**config.mk**
```make
export PLATFORM = ihp-sg13g2
export DESIGN_NAME = systolic_result_collector_flat
export DESIGN_NICKNAME = d
export VERILOG_FILES = /design/src/rtl/systolic_result_collector_if.sv /design/src/rtl/systolic_result_collector.sv /design/src/flat_wrapper.sv
export SDC_FILE = /design/constraint.sdc
export NUM_CORES = 1
export LEC_CHECK = 0
export ABC_AREA = 1
export BUFFER_PORTS_ARGS = -buffer_cell sg13g2_buf_2
export CAP_MARGIN = 10
export CORE_MARGIN = 20
export CORE_UTILIZATION = 36
export DETAILED_ROUTE_END_ITERATION = 6
export SLEW_MARGIN = 20
export SYNTH_ARGS = -nofsm -noshare
export SYNTH_HDL_FRONTEND = slang
export SYNTH_SLANG_ARGS = --single-unit
```
**constraint.sdc**
```tcl
create_clock -name CLK -period 1.8 [get_ports CLK]
set_input_delay 0.18 -clock CLK [delete_from_list [all_inputs] [get_ports CLK]]
set_output_delay 0.18 -clock CLK [all_outputs]
set_load 0.05 [all_outputs]
```
**src/rtl/systolic_result_collector_if.sv**
```systemverilog
// Result stream from the systolic collector: row-major elements over valid/ready.
interface systolic_result_collector_if #(
  parameter int ACC_WIDTH = 10
);
  logic [ACC_WIDTH-1:0] data;
  logic [3:0]           index;
  logic                 valid;
  logic                 last;
  logic                 ready;

  modport master (output data, output index, output valid, output last, input ready);
  modport slave  (input data, input index, input valid, input last, output ready);
endinterface

```
**src/rtl/systolic_result_collector.sv**
```systemverilog
// Waits a fixed drain time after the feeder starts, snapshots the 3x3 accumulator array,
// streams it row-major over valid/ready, then pulses DONE and ACC_CLEAR together.
//
//  state  | meaning
//  S_IDLE | waiting for START
//  S_WAIT | draining the array; down-counter runs to the snapshot edge
//  S_SEND | streaming the nine buffered results
//  S_DONE | single cycle with DONE and ACC_CLEAR high
module systolic_result_collector #(
  parameter int WIDTH        = 4,
  parameter int ACC_WIDTH    = 2*WIDTH + 2,
  parameter int DRAIN_CYCLES = 7
) (
  input  logic                   CLK,
  input  logic                   RST,
  input  logic                   start_i,
  input  logic [9*ACC_WIDTH-1:0] c_in_i,
  systolic_result_collector_if.master out_if,
  output logic                   busy_o,
  output logic                   done_o,
  output logic                   acc_clear_o
);

  localparam int CW = (DRAIN_CYCLES > 1) ? $clog2(DRAIN_CYCLES) : 1;

  typedef enum logic [1:0] {S_IDLE, S_WAIT, S_SEND, S_DONE} state_e;

  state_e                 state_q, state_d;
  logic [CW-1:0]          cnt_q, cnt_d;
  logic [9*ACC_WIDTH-1:0] buf_q, buf_d;
  logic [ACC_WIDTH-1:0]   data_q, data_d;
  logic [3:0]             idx_q, idx_d;
  logic                   valid_q, valid_d;
  logic                   last_q, last_d;
  logic                   busy_q, busy_d;
  logic                   done_q, done_d;
  logic                   clr_q, clr_d;
  logic [3:0]             idx_inc;

  assign idx_inc = idx_q + 4'd1;

  always_ff @(posedge CLK or negedge RST) begin
    if (!RST) begin
      state_q <= S_IDLE;
      cnt_q   <= '0;
      buf_q   <= '0;
      data_q  <= '0;
      idx_q   <= '0;
      valid_q <= 1'b0;
      last_q  <= 1'b0;
      busy_q  <= 1'b0;
      done_q  <= 1'b0;
      clr_q   <= 1'b0;
    end else begin
      state_q <= state_d;
      cnt_q   <= cnt_d;
      buf_q   <= buf_d;
      data_q  <= data_d;
      idx_q   <= idx_d;
      valid_q <= valid_d;
      last_q  <= last_d;
      busy_q  <= busy_d;
      done_q  <= done_d;
      clr_q   <= clr_d;
    end
  end

  always_comb begin
    state_d = state_q;
    cnt_d   = cnt_q;
    buf_d   = buf_q;
    data_d  = data_q;
    idx_d   = idx_q;
    valid_d = valid_q;
    last_d  = last_q;
    done_d  = 1'b0;
    clr_d   = 1'b0;
    case (state_q)
      S_IDLE: begin
        if (start_i) begin
          state_d = S_WAIT;
          cnt_d   = CW'(DRAIN_CYCLES - 1);
        end
      end
      S_WAIT: begin
        // Terminal count lands exactly DRAIN_CYCLES edges after START was taken.
        if (cnt_q == '0) begin
          buf_d   = c_in_i;
          state_d = S_SEND;
          valid_d = 1'b1;
          idx_d   = 4'd0;
          data_d  = c_in_i[ACC_WIDTH-1:0];
          last_d  = 1'b0;
        end else begin
          cnt_d = cnt_q - 1'b1;
        end
      end
      S_SEND: begin
        if (valid_q && out_if.ready) begin
          if (idx_q == 4'd8) begin
            valid_d = 1'b0;
            last_d  = 1'b0;
            state_d = S_DONE;
            done_d  = 1'b1;
            clr_d   = 1'b1;
          end else begin
            idx_d  = idx_inc;
            data_d = buf_q[idx_inc*ACC_WIDTH +: ACC_WIDTH];
            last_d = (idx_inc == 4'd8);
          end
        end
      end
      S_DONE: state_d = S_IDLE;
      default: state_d = S_IDLE;
    endcase
    busy_d = (state_d != S_IDLE);
  end

  assign out_if.data  = data_q;
  assign out_if.index = idx_q;
  assign out_if.valid = valid_q;
  assign out_if.last  = last_q;
  assign busy_o       = busy_q;
  assign done_o       = done_q;
  assign acc_clear_o  = clr_q;

endmodule

```
**src/flat_wrapper.sv**
```systemverilog
// flat-port wrapper written by rule: the top's interface ports become plain ports
module systolic_result_collector_flat 
#(
  parameter int WIDTH        = 4,
  parameter int ACC_WIDTH    = 2*WIDTH + 2,
  parameter int DRAIN_CYCLES = 7
)
  (CLK, RST, start_i, c_in_i, busy_o, done_o, acc_clear_o, out_if_data, out_if_index, out_if_valid, out_if_last, out_if_ready);
  systolic_result_collector_if #(.ACC_WIDTH(ACC_WIDTH)) out_if_i ();
  input  logic CLK;
  input  logic RST;
  input  logic start_i;
  input  logic [9*ACC_WIDTH-1:0] c_in_i;
  output logic busy_o;
  output logic done_o;
  output logic acc_clear_o;
  output wire logic [$bits(out_if_i.data)-1:0] out_if_data;
  output wire logic [$bits(out_if_i.index)-1:0] out_if_index;
  output wire logic [$bits(out_if_i.valid)-1:0] out_if_valid;
  output wire logic [$bits(out_if_i.last)-1:0] out_if_last;
  input wire logic [$bits(out_if_i.ready)-1:0] out_if_ready;
  assign out_if_data = out_if_i.data;
  assign out_if_index = out_if_i.index;
  assign out_if_valid = out_if_i.valid;
  assign out_if_last = out_if_i.last;
  assign out_if_i.ready = out_if_ready;
  systolic_result_collector #(.WIDTH(WIDTH), .ACC_WIDTH(ACC_WIDTH), .DRAIN_CYCLES(DRAIN_CYCLES)) u_core (.CLK(CLK), .RST(RST), .start_i(start_i), .c_in_i(c_in_i), .out_if(out_if_i), .busy_o(busy_o), .done_o(done_o), .acc_clear_o(acc_clear_o));
endmodule
```
* After elaboration in Yosys (flattened, before gate mapping) *
Cells that the tools add are included.

storage, ports and cells
  bits in registers = 113
  bits of input ports = 94
  output and inout port bits = 19
  logic and storage cells = 62

cells by class
  $add $sub $neg = 2
  multipliers = 1
  equality and inequality tests = 11
  shift operators = 1
  mux-type cells = 27
  reduce and logical (&&, ||, !) cells = 11

operator list
  cell                 number
  $shiftx 90x9->10     1
  $mux 10              3
  $pmux 10 s2          1
  $mux 4               3
  $mux 1               9
  $eq 4x4->1 const B   2
  $mux 2               4
  $pmux 2 s4           1
  $pmux 4 s2           1
  $reduce_and 4->1     2
  $mul 4x3->7 const B  1
  $mux 3               2
  $ne 2x1->1 const B   3
  $ne 2x2->1 const B   3
  $pmux 3 s2           1
  $reduce_and 3->1     2
  $reduce_bool 2->1    3
  $add 4x1->4 const B  1
  $eq 2x2->1 const B   2
  $pmux 1 s2           2
  $logic_not 3->1      1
  $sub 3x1->3 const B  1
  $eq 2x1->1 const B   1
  $logic_not 2->1      1
  2 further kinds      2

* Logic depth before layout (Yosys ltp) *
Gate-level depths: netlist of the first run.

  depth after elaboration = 6
  depth in mapped cells = 10
  gate-level depth less buffers = 9

* Worst setup path before layout of the first run *
No wires, ideal clock.

  path type = flip-flop to flip-flop
  start = reg u_core.idx_q[0], in the netlist u_core.out_if.index[0]
  end = reg u_core.data_q[2], in the netlist u_core.out_if.data[2]
  setup time = 0.124 ns
  arrival time = 1.035 ns
  data required time = 1.676 ns
  path slack = 0.641 ns
  cell stages (with the launch flop) = 9
  buffers on the path = 2
  clock period less this slack = 1.159 ns
  cell sequence = dfrbpq_1 > buf_8 > nand3_1 > nand2_1 > nand2_1 > nor2_2 > buf_4 > nand3_1 > a21oi_1

on the way
  cells in the longest elaborated chain, start to end = 6
  elaborated cells between the ends (all ways) = 9
  those cells by class = add/sub (1); mul (1); eq/ne (2); shift (1); mux (3); reduce/logical (1)

RTL lines
  item                      RTL line                          source
  start: declaration        systolic_result_collector.sv:32   logic [3:0] idx_q, idx_d;
  start signal: assignment  systolic_result_collector.sv:59   idx_q <= idx_d;
  $add 4x1->4               systolic_result_collector.sv:40   assign idx_inc = idx_q + 4'd1;
  $mul 4x3->7               systolic_result_collector.sv:108  data_d = buf_q[idx_inc*ACC_WIDTH +: ACC_WIDTH];
  $shiftx 90x9->10          systolic_result_collector.sv:108
  $mux 10                   systolic_result_collector.sv:100  if (idx_q == 4'd8) begin
  $mux 10                   systolic_result_collector.sv:99   if (valid_q && out_if.ready) begin
  $pmux 10 s2               systolic_result_collector.sv:78   case (state_q)
  end signal: assignment    systolic_result_collector.sv:58   data_q <= data_d;
  end: declaration          systolic_result_collector.sv:31   logic [ACC_WIDTH-1:0] data_q, data_d;

Parallel ways exist; a longest one is shown, timed or not. The select of a mux whose other input is x is not followed.
A chain may end at the register's enable or synchronous reset.

* Final worst setup path of the first run *
  start = reg u_core.idx_q[0], in the netlist u_core.out_if.index[0]
  end = reg u_core.data_q[7], in the netlist u_core.out_if.data[7]

Same word-level chain as after synthesis.

==> results of run 1 <==
[cell families (layout without fill, tap and decap cells)]
family          count (synthesis)  after routing  share of synthesized area
xor+xnor                        1              1                   0.001463
compound gates                 29             29                    0.02688
mux                            84             84                     0.1537
buf+inv                        53            330                    0.05414
simple gates                  261            261                     0.2058
flops                         113            113                     0.5581
[layer usage]
layer,vias to the layer above,wire (µm),global-route usage
Metal1,2416,-,-
Metal4,6,623,0.002121
Metal5,-,32,0
Metal2,2141,12410,0.1851
Metal3,104,9986,0.1141
[final timing paths]
check | startpoint | end | slack (ps) | cells past startpoint
min in group asynchronous | RST | u_core.buf_q[19] | 70 | 1
min reg2reg | u_core.buf_q[66] | u_core.buf_q[66] | 290 | 2
max | u_core.out_if.index[0] | u_core.out_if.data[7] | 300 | 10
max reg2reg | u_core.out_if.index[0] | u_core.out_if.data[7] | 300 | 10
max in group asynchronous | RST | u_core.buf_q[74] | 1120 | 4
min | c_in_i[17] | u_core.buf_q[17] | 10 | 2
[state kept, by name, indices dropped and copies added (netlist names)]
name and cells:
u_core.out_if.index 4, u_core.cnt_q 3, u_core.state_q 2, u_core.out_if.data 10, u_core.busy_o 1, u_core.buf_q 90, u_core.out_if.valid 1, u_core.done_o 1
u_core.out_if.last 1
[stage by stage]
step | power (W) | cell area [µm²] | std cells | hold WS (ps) | util
4_1_cts | 0.01234 | 13310 | 794 | 0.08535 | 0.4946
2_1_floorplan | 0.007707 | 9919 | 541 | 269.2 | -
3_3_place_gp | 0.008458 | 10990 | 685 | 286.5 | 0.4084
6_report | 0.01235 | 13700 | 818 | 13.93 | 0.5091
3_5_place_dp | 0.008542 | 10990 | 685 | 289.5 | 0.4084
5_1_grt | 0.01291 | 13700 | 818 | 1.367 | 0.5091
[final cells by class]
class	count	area [µm²]
Fill cell	1471	13210
Clock inverter	15	81.65
Timing Repair Buffer	242	2586
Inverter	24	150.6
Clock buffer	49	1504
Multi-Input combinational cell	375	3847
Sequential cell	113	5536
[Yosys cell counts]
master / count
nand2_1: 139
dfrbpq_1: 113
mux2_1: 84
nor2_1: 58
nand3_1: 43
a21oi_1: 18
inv_1: 17
buf_4: 11
o21ai_1: 9
buf_2: 8
nor2b_1: 7
nor2_2: 6
buf_1: 5
buf_8: 5
inv_2: 5
nand2_2: 3
a22oi_1: 2
inv_4: 2
nand2b_1: 1
nand2b_2: 1
nand4_1: 1
nor3_1: 1
nor3_2: 1
xnor2_1: 1
[power by group through the flow]
stage	clock network (W)	registers (W)	logic, W
2_1_floorplan	0	0.00566	0.00205
3_3_place_gp	0	0.00563	0.00283
6_report	0.00371	0.00560	0.00303
4_1_cts	0.00372	0.00562	0.00300
5_1_grt	0.00387	0.00571	0.00334
3_5_place_dp	0	0.00563	0.00291
[cells in the final DEF (no fill, tap or decap), drive strengths merged]
cell,count
dlygate4sd3,69
nor2,64
a21oi,18
xnor2,1
nor2b,7
dfrbpq,113
mux2,84
buf,222
nand2b,2
nor3,2
nand4,1
nand2,142
a22oi,2
nand3,43
inv,39
o21ai,9
[what timing repair did]
item                      in CTS  in global routing
hold endpoints to repair      45                 24
hold buffers                  45                 24
gates resized for setup        0                  0
==> metrics.txt, run 1 <==
status=complete, but fails checks; failing checks=max-fanout violations; Critical Path Start Type=register; Tmin final=1500 ps; Sinks on Clock Net=113; drt first-iter violations=206; power density cells=900.8 nW/µm²; PnR worst setup slack=about 300 ps; Cell Chain, Critical Path=buf_1 > inv_1 > nor2_1 > buf_1 > nand2_1 > nand2_1 > nor2_1 > nand2_1 > nand3_1 > a21oi_1; Int Pwr=0.009131 W; total setup buffers inserted after CTS=0; period utilization=0.8335; CTS Buffer Depth=3; Setup WS pre-CTS=around 340 ps; Worst EP required=2040 ps; CTS buffer count=49; Netlist Area Pre-Place=9919 µm²; max-fanout violation count=1; Switching Share=0.2603; share of power burned in registers=0.454; critical path's most frequent cell=nand2_1; pin count of the biggest net entering global routing=17; WS Path Type=reg2reg; post-detail-place hpwl=17720 µm; Final Wtd Congestion=0.5255; initial core utilization=0.3685; setup total negative slack=0 ps; sequential area share after synthesis=0.5581; Synth Register Bits=113; first-pass GRT wire length=34280 µm; CP top delay family=buffers and inverters; root buf cell=buf_8; share of post-route cells with drive strength above 1=0.2188; Net Sw Power=0.003213 W; Rows=between 40 and 50; Slew Viols, Final=0; syn nets=635; die area=42430 µm²; Yosys top cell by area=dfrbpq_1; CTS clk-pin slew, worst paths=20 ps; Vias=4667; yosys warns=1; slowest stage delay, CP=approximately 250 ps; drt pass-1 iters=4; largest cells by area after synthesis=dfrbpq_1 56%, mux2_1 15%, nand2_1 10%; Hold Vio Cnt, Final=0; CTS tree=done; Buffers on Ports=112; Crit path arrival time=1740 ps; Mapped Cells=541; Lkg Pwr=approximately 950 nW; vias in the first global route=4866; core area=26920 µm²; Die Y=206.0 µm; part of the power in combinational logic=0.246; Tapcells=0; VDD IR max=25320 µV; total grt overflow=0; Max Fanout on Critical Path=8; antenna cells=0; die width=about 200 µm; GRT Overall Usage=0.07323; clock power share=0.300; Wirelength per Cell=approximately 28 µm; Distinct cells, synth=24; Syn Area/Cell=between 15 and 20 µm²; Final setup viols=0; skew final=10.56 ps; max cap viols=0; top cell type's share of synthesized area=0.5581; Clock Latency Late Sink=370 ps; Max Fclk=0.6665 GHz; worst-margin pin slew=378.7 ps; Slowest cell on crit path=dfrbpq_1; number of antenna violations at the first check in global routing=0; DRC=0; Total Wirelength=~23000 µm; unrepaired setup endpoints after global routing=false; CP Capture Type=register; worst hold-check path type=in2reg; Rel. slew slack=0.8490; I/O pin count=113; Area Overhead vs Synth=38.16%; nets=899; vias per cell=5.705; Buf/Inv on CP=3; antenna viol nets, final=0; H-tree depth=5
No activity file was read; power rests on OpenSTA's default activity.
==> run 2: changes to the inputs <==
==> constraint.sdc (replaced) <==
create_clock -name CLK -period 1.4 [get_ports CLK]
set_input_delay 0.14 -clock CLK [delete_from_list [all_inputs] [get_ports CLK]]
set_output_delay 0.14 -clock CLK [all_outputs]
set_load 0.05 [all_outputs]
==> metrics.txt, run 2 (synthesized netlist as in run 1, its figures left out) <==
period utilization=0.8977 (+0.06415); CTS buffer count=49 (unchanged); antenna cells=0 (unchanged); Rows=43 (unchanged); commonest cells after routing, fill and taps aside=139 x nand2_1, 123 x buf_2, 113 x dfrbpq_1; Tmin final=1257 ps (-243.6 ps); initial core utilization=0.3685 (unchanged); Final setup viols=0 (unchanged); share of post-route cells with drive strength above 1=0.2312 (+0.01239); busiest metal layer after global routing=Metal2; first-pass GRT wire length=35880 µm (+4.7%); failing checks=max-fanout violations; Buffers on Ports=112 (unchanged); Area Overhead vs Synth=43.33%; number of antenna violations at the first check in global routing=0 (unchanged); Die Y=206.0 µm (unchanged); Vias=4805 (+3.0%); power density cells=1125 nW/µm² (+25%); unrepaired setup endpoints after global routing=false; die area=42430 µm² (unchanged); root buf cell=buf_8; post-detail-place hpwl=17940 µm (+1.3%); die width=206.0 µm (unchanged); Buf/Inv on CP=2 (-1); Max Fanout on Critical Path=8 (unchanged); commonest non-fill, non-tap cell in the layout=nand2_1; grt Metal3 use=0.1184 (+0.004321); DRC=0 (unchanged); Lkg Pwr=918.3 nW (-3.2%); drt first-iter violations=241 (+17%); Slowest cell on crit path=dfrbpq_1; drt pass-1 iters=4 (unchanged); CTS Buffer Depth=3 (unchanged); worst-margin pin slew=260.8 ps (-117.9 ps); Crit path arrival time=1500 ps (-240 ps); Final Wtd Congestion=0.5274 (+0.36%); Max Fclk=0.7957 GHz (+19%); setup total negative slack=0 ps (unchanged); vias in the first global route=5084 (+4.5%); largest register by flop count=u_core.buf_q; VDD IR max=19820 µV (-22%); total grt overflow=0 (unchanged); Slew Viols, Final=0 (unchanged); CTS tree=done; Metal4 GRT Util=0.0006362 (-0.001484); Worst EP required=1650 ps (-390 ps); GRT Overall Usage=0.07578 (+0.002545); Critical Path Start Type=register; Tapcells=0 (unchanged); fin util=0.5282 (+0.01908); Metal2 Use GR=0.1927 (+0.007528); status=complete, but fails checks; H-tree depth=5 (unchanged); Sinks on Clock Net=113 (unchanged); pin count of the biggest net entering global routing=17 (unchanged); CP Capture Type=register; Hold Vio Cnt, Final=0 (unchanged); core area=26920 µm² (unchanged); I/O pin count=113 (unchanged); total power=0.01600 W (+30%); skew final=29.96 ps (+19.40 ps); Wirelength per Cell=27.73 µm (-1.6%); Clock Latency Late Sink=370 ps (about the same); Rel. slew slack=0.8960 (+0.04702); slowest stage delay, CP=270 ps (+20 ps); max-fanout violation count=1 (unchanged); CTS clk-pin slew, worst paths=30 ps (about the same); CP top delay family=simple AND/OR/NAND/NOR gates; WS Path Type=reg2reg; Total Wirelength=23630 µm (+2.5%); worst hold-check path type=in2reg; vias per cell=5.640 (-1.2%); max reg flops=90 (unchanged); antenna viol nets, final=0 (unchanged); nets=933 (+3.8%); max cap viols=0 (unchanged); Cell Chain, Critical Path=buf_1 > buf_1 > nand3_1 > nand2_1 > nor2b_1 > nand2_1 > nand3_1 > a21oi_1
-- run 2: changes by cell type in the layout (fill, tap and decap cells not counted) --
cell	before	now
buf_1	61	56
buf_2	112	123
buf_4	0	6
dlygate4sd3_1	69	91
nor2_1	58	57
nor2_2	6	7
-- run 2: where the power goes --
group | internal [W] | total (W) | switching [W]
sequential | 0.00655 | 0.00722 | 0.000669
combinational | 0.00188 | 0.00403 | 0.00215
clock | 0.00341 | 0.00475 | 0.00134
-- run 2: worst paths after layout --
path,startpoint,endpoint,slack [ps],cells after the start
worst max-delay path,u_core.out_if.index[1],u_core.out_if.data[4],140,8
worst min-delay path,c_in_i[7],u_core.buf_q[7],20,2
worst max register to register,u_core.out_if.index[1],u_core.out_if.data[4],140,8
worst min register to register,u_core.cnt_q[1],u_core.cnt_q[1],310,2
max in group asynchronous,RST,u_core.buf_q[41],840,4
min in group asynchronous,RST,u_core.out_if.data[9],40,1
-- run 2: cell type report --
type	instances	area, µm²
clock inverter	15	81.65
sequential	113	5536
clock buffer	49	1504
multi-input combinational	375	3850
inverter	24	150.6
timing repair buffer	276	3095
fill	1487	12700
-- run 2: timing repair --
| action | CTS | global route |
|---|---|---|
| pin swaps | 1 | 0 |
| setup endpoints to repair | 8 | 11 |
| resized for setup | 0 | 4 |
| hold endpoints to repair | 91 | 0 |
| hold buffers | 91 | 0 |
| setup buffers | 2 | 3 |
-- run 2: metal layers --
layer	part of all wire	wire, µm
Metal5	0.0015	36
Metal4	0.042	987
Metal3	0.44	10450
Metal2	0.51	12150
-- run 2: worst register-to-register path, stage delays in order (launching register included) --
cell and delay [ps]:
dfrbpq_1 270, buf_1 200, buf_1 180, nand3_1 110, nand2_1 50, nor2b_1 50
nand2_1 60, nand3_1 120, a21oi_1 80
-- run 2: per-stage QoR --
stage                     instance area (µm²)  cells  hold slack (ps)  setup slack [ps]
after global placement                  11090    692            290.6             56.77
after global routing                    14220    852            23.93             4.806
after detailed placement                11090    692            300.4             6.547
final                                   14220    852            24.91             143.2
after CTS                               14180    849            2.751             97.21
after floorplan                          9919    541            237.0             241.0
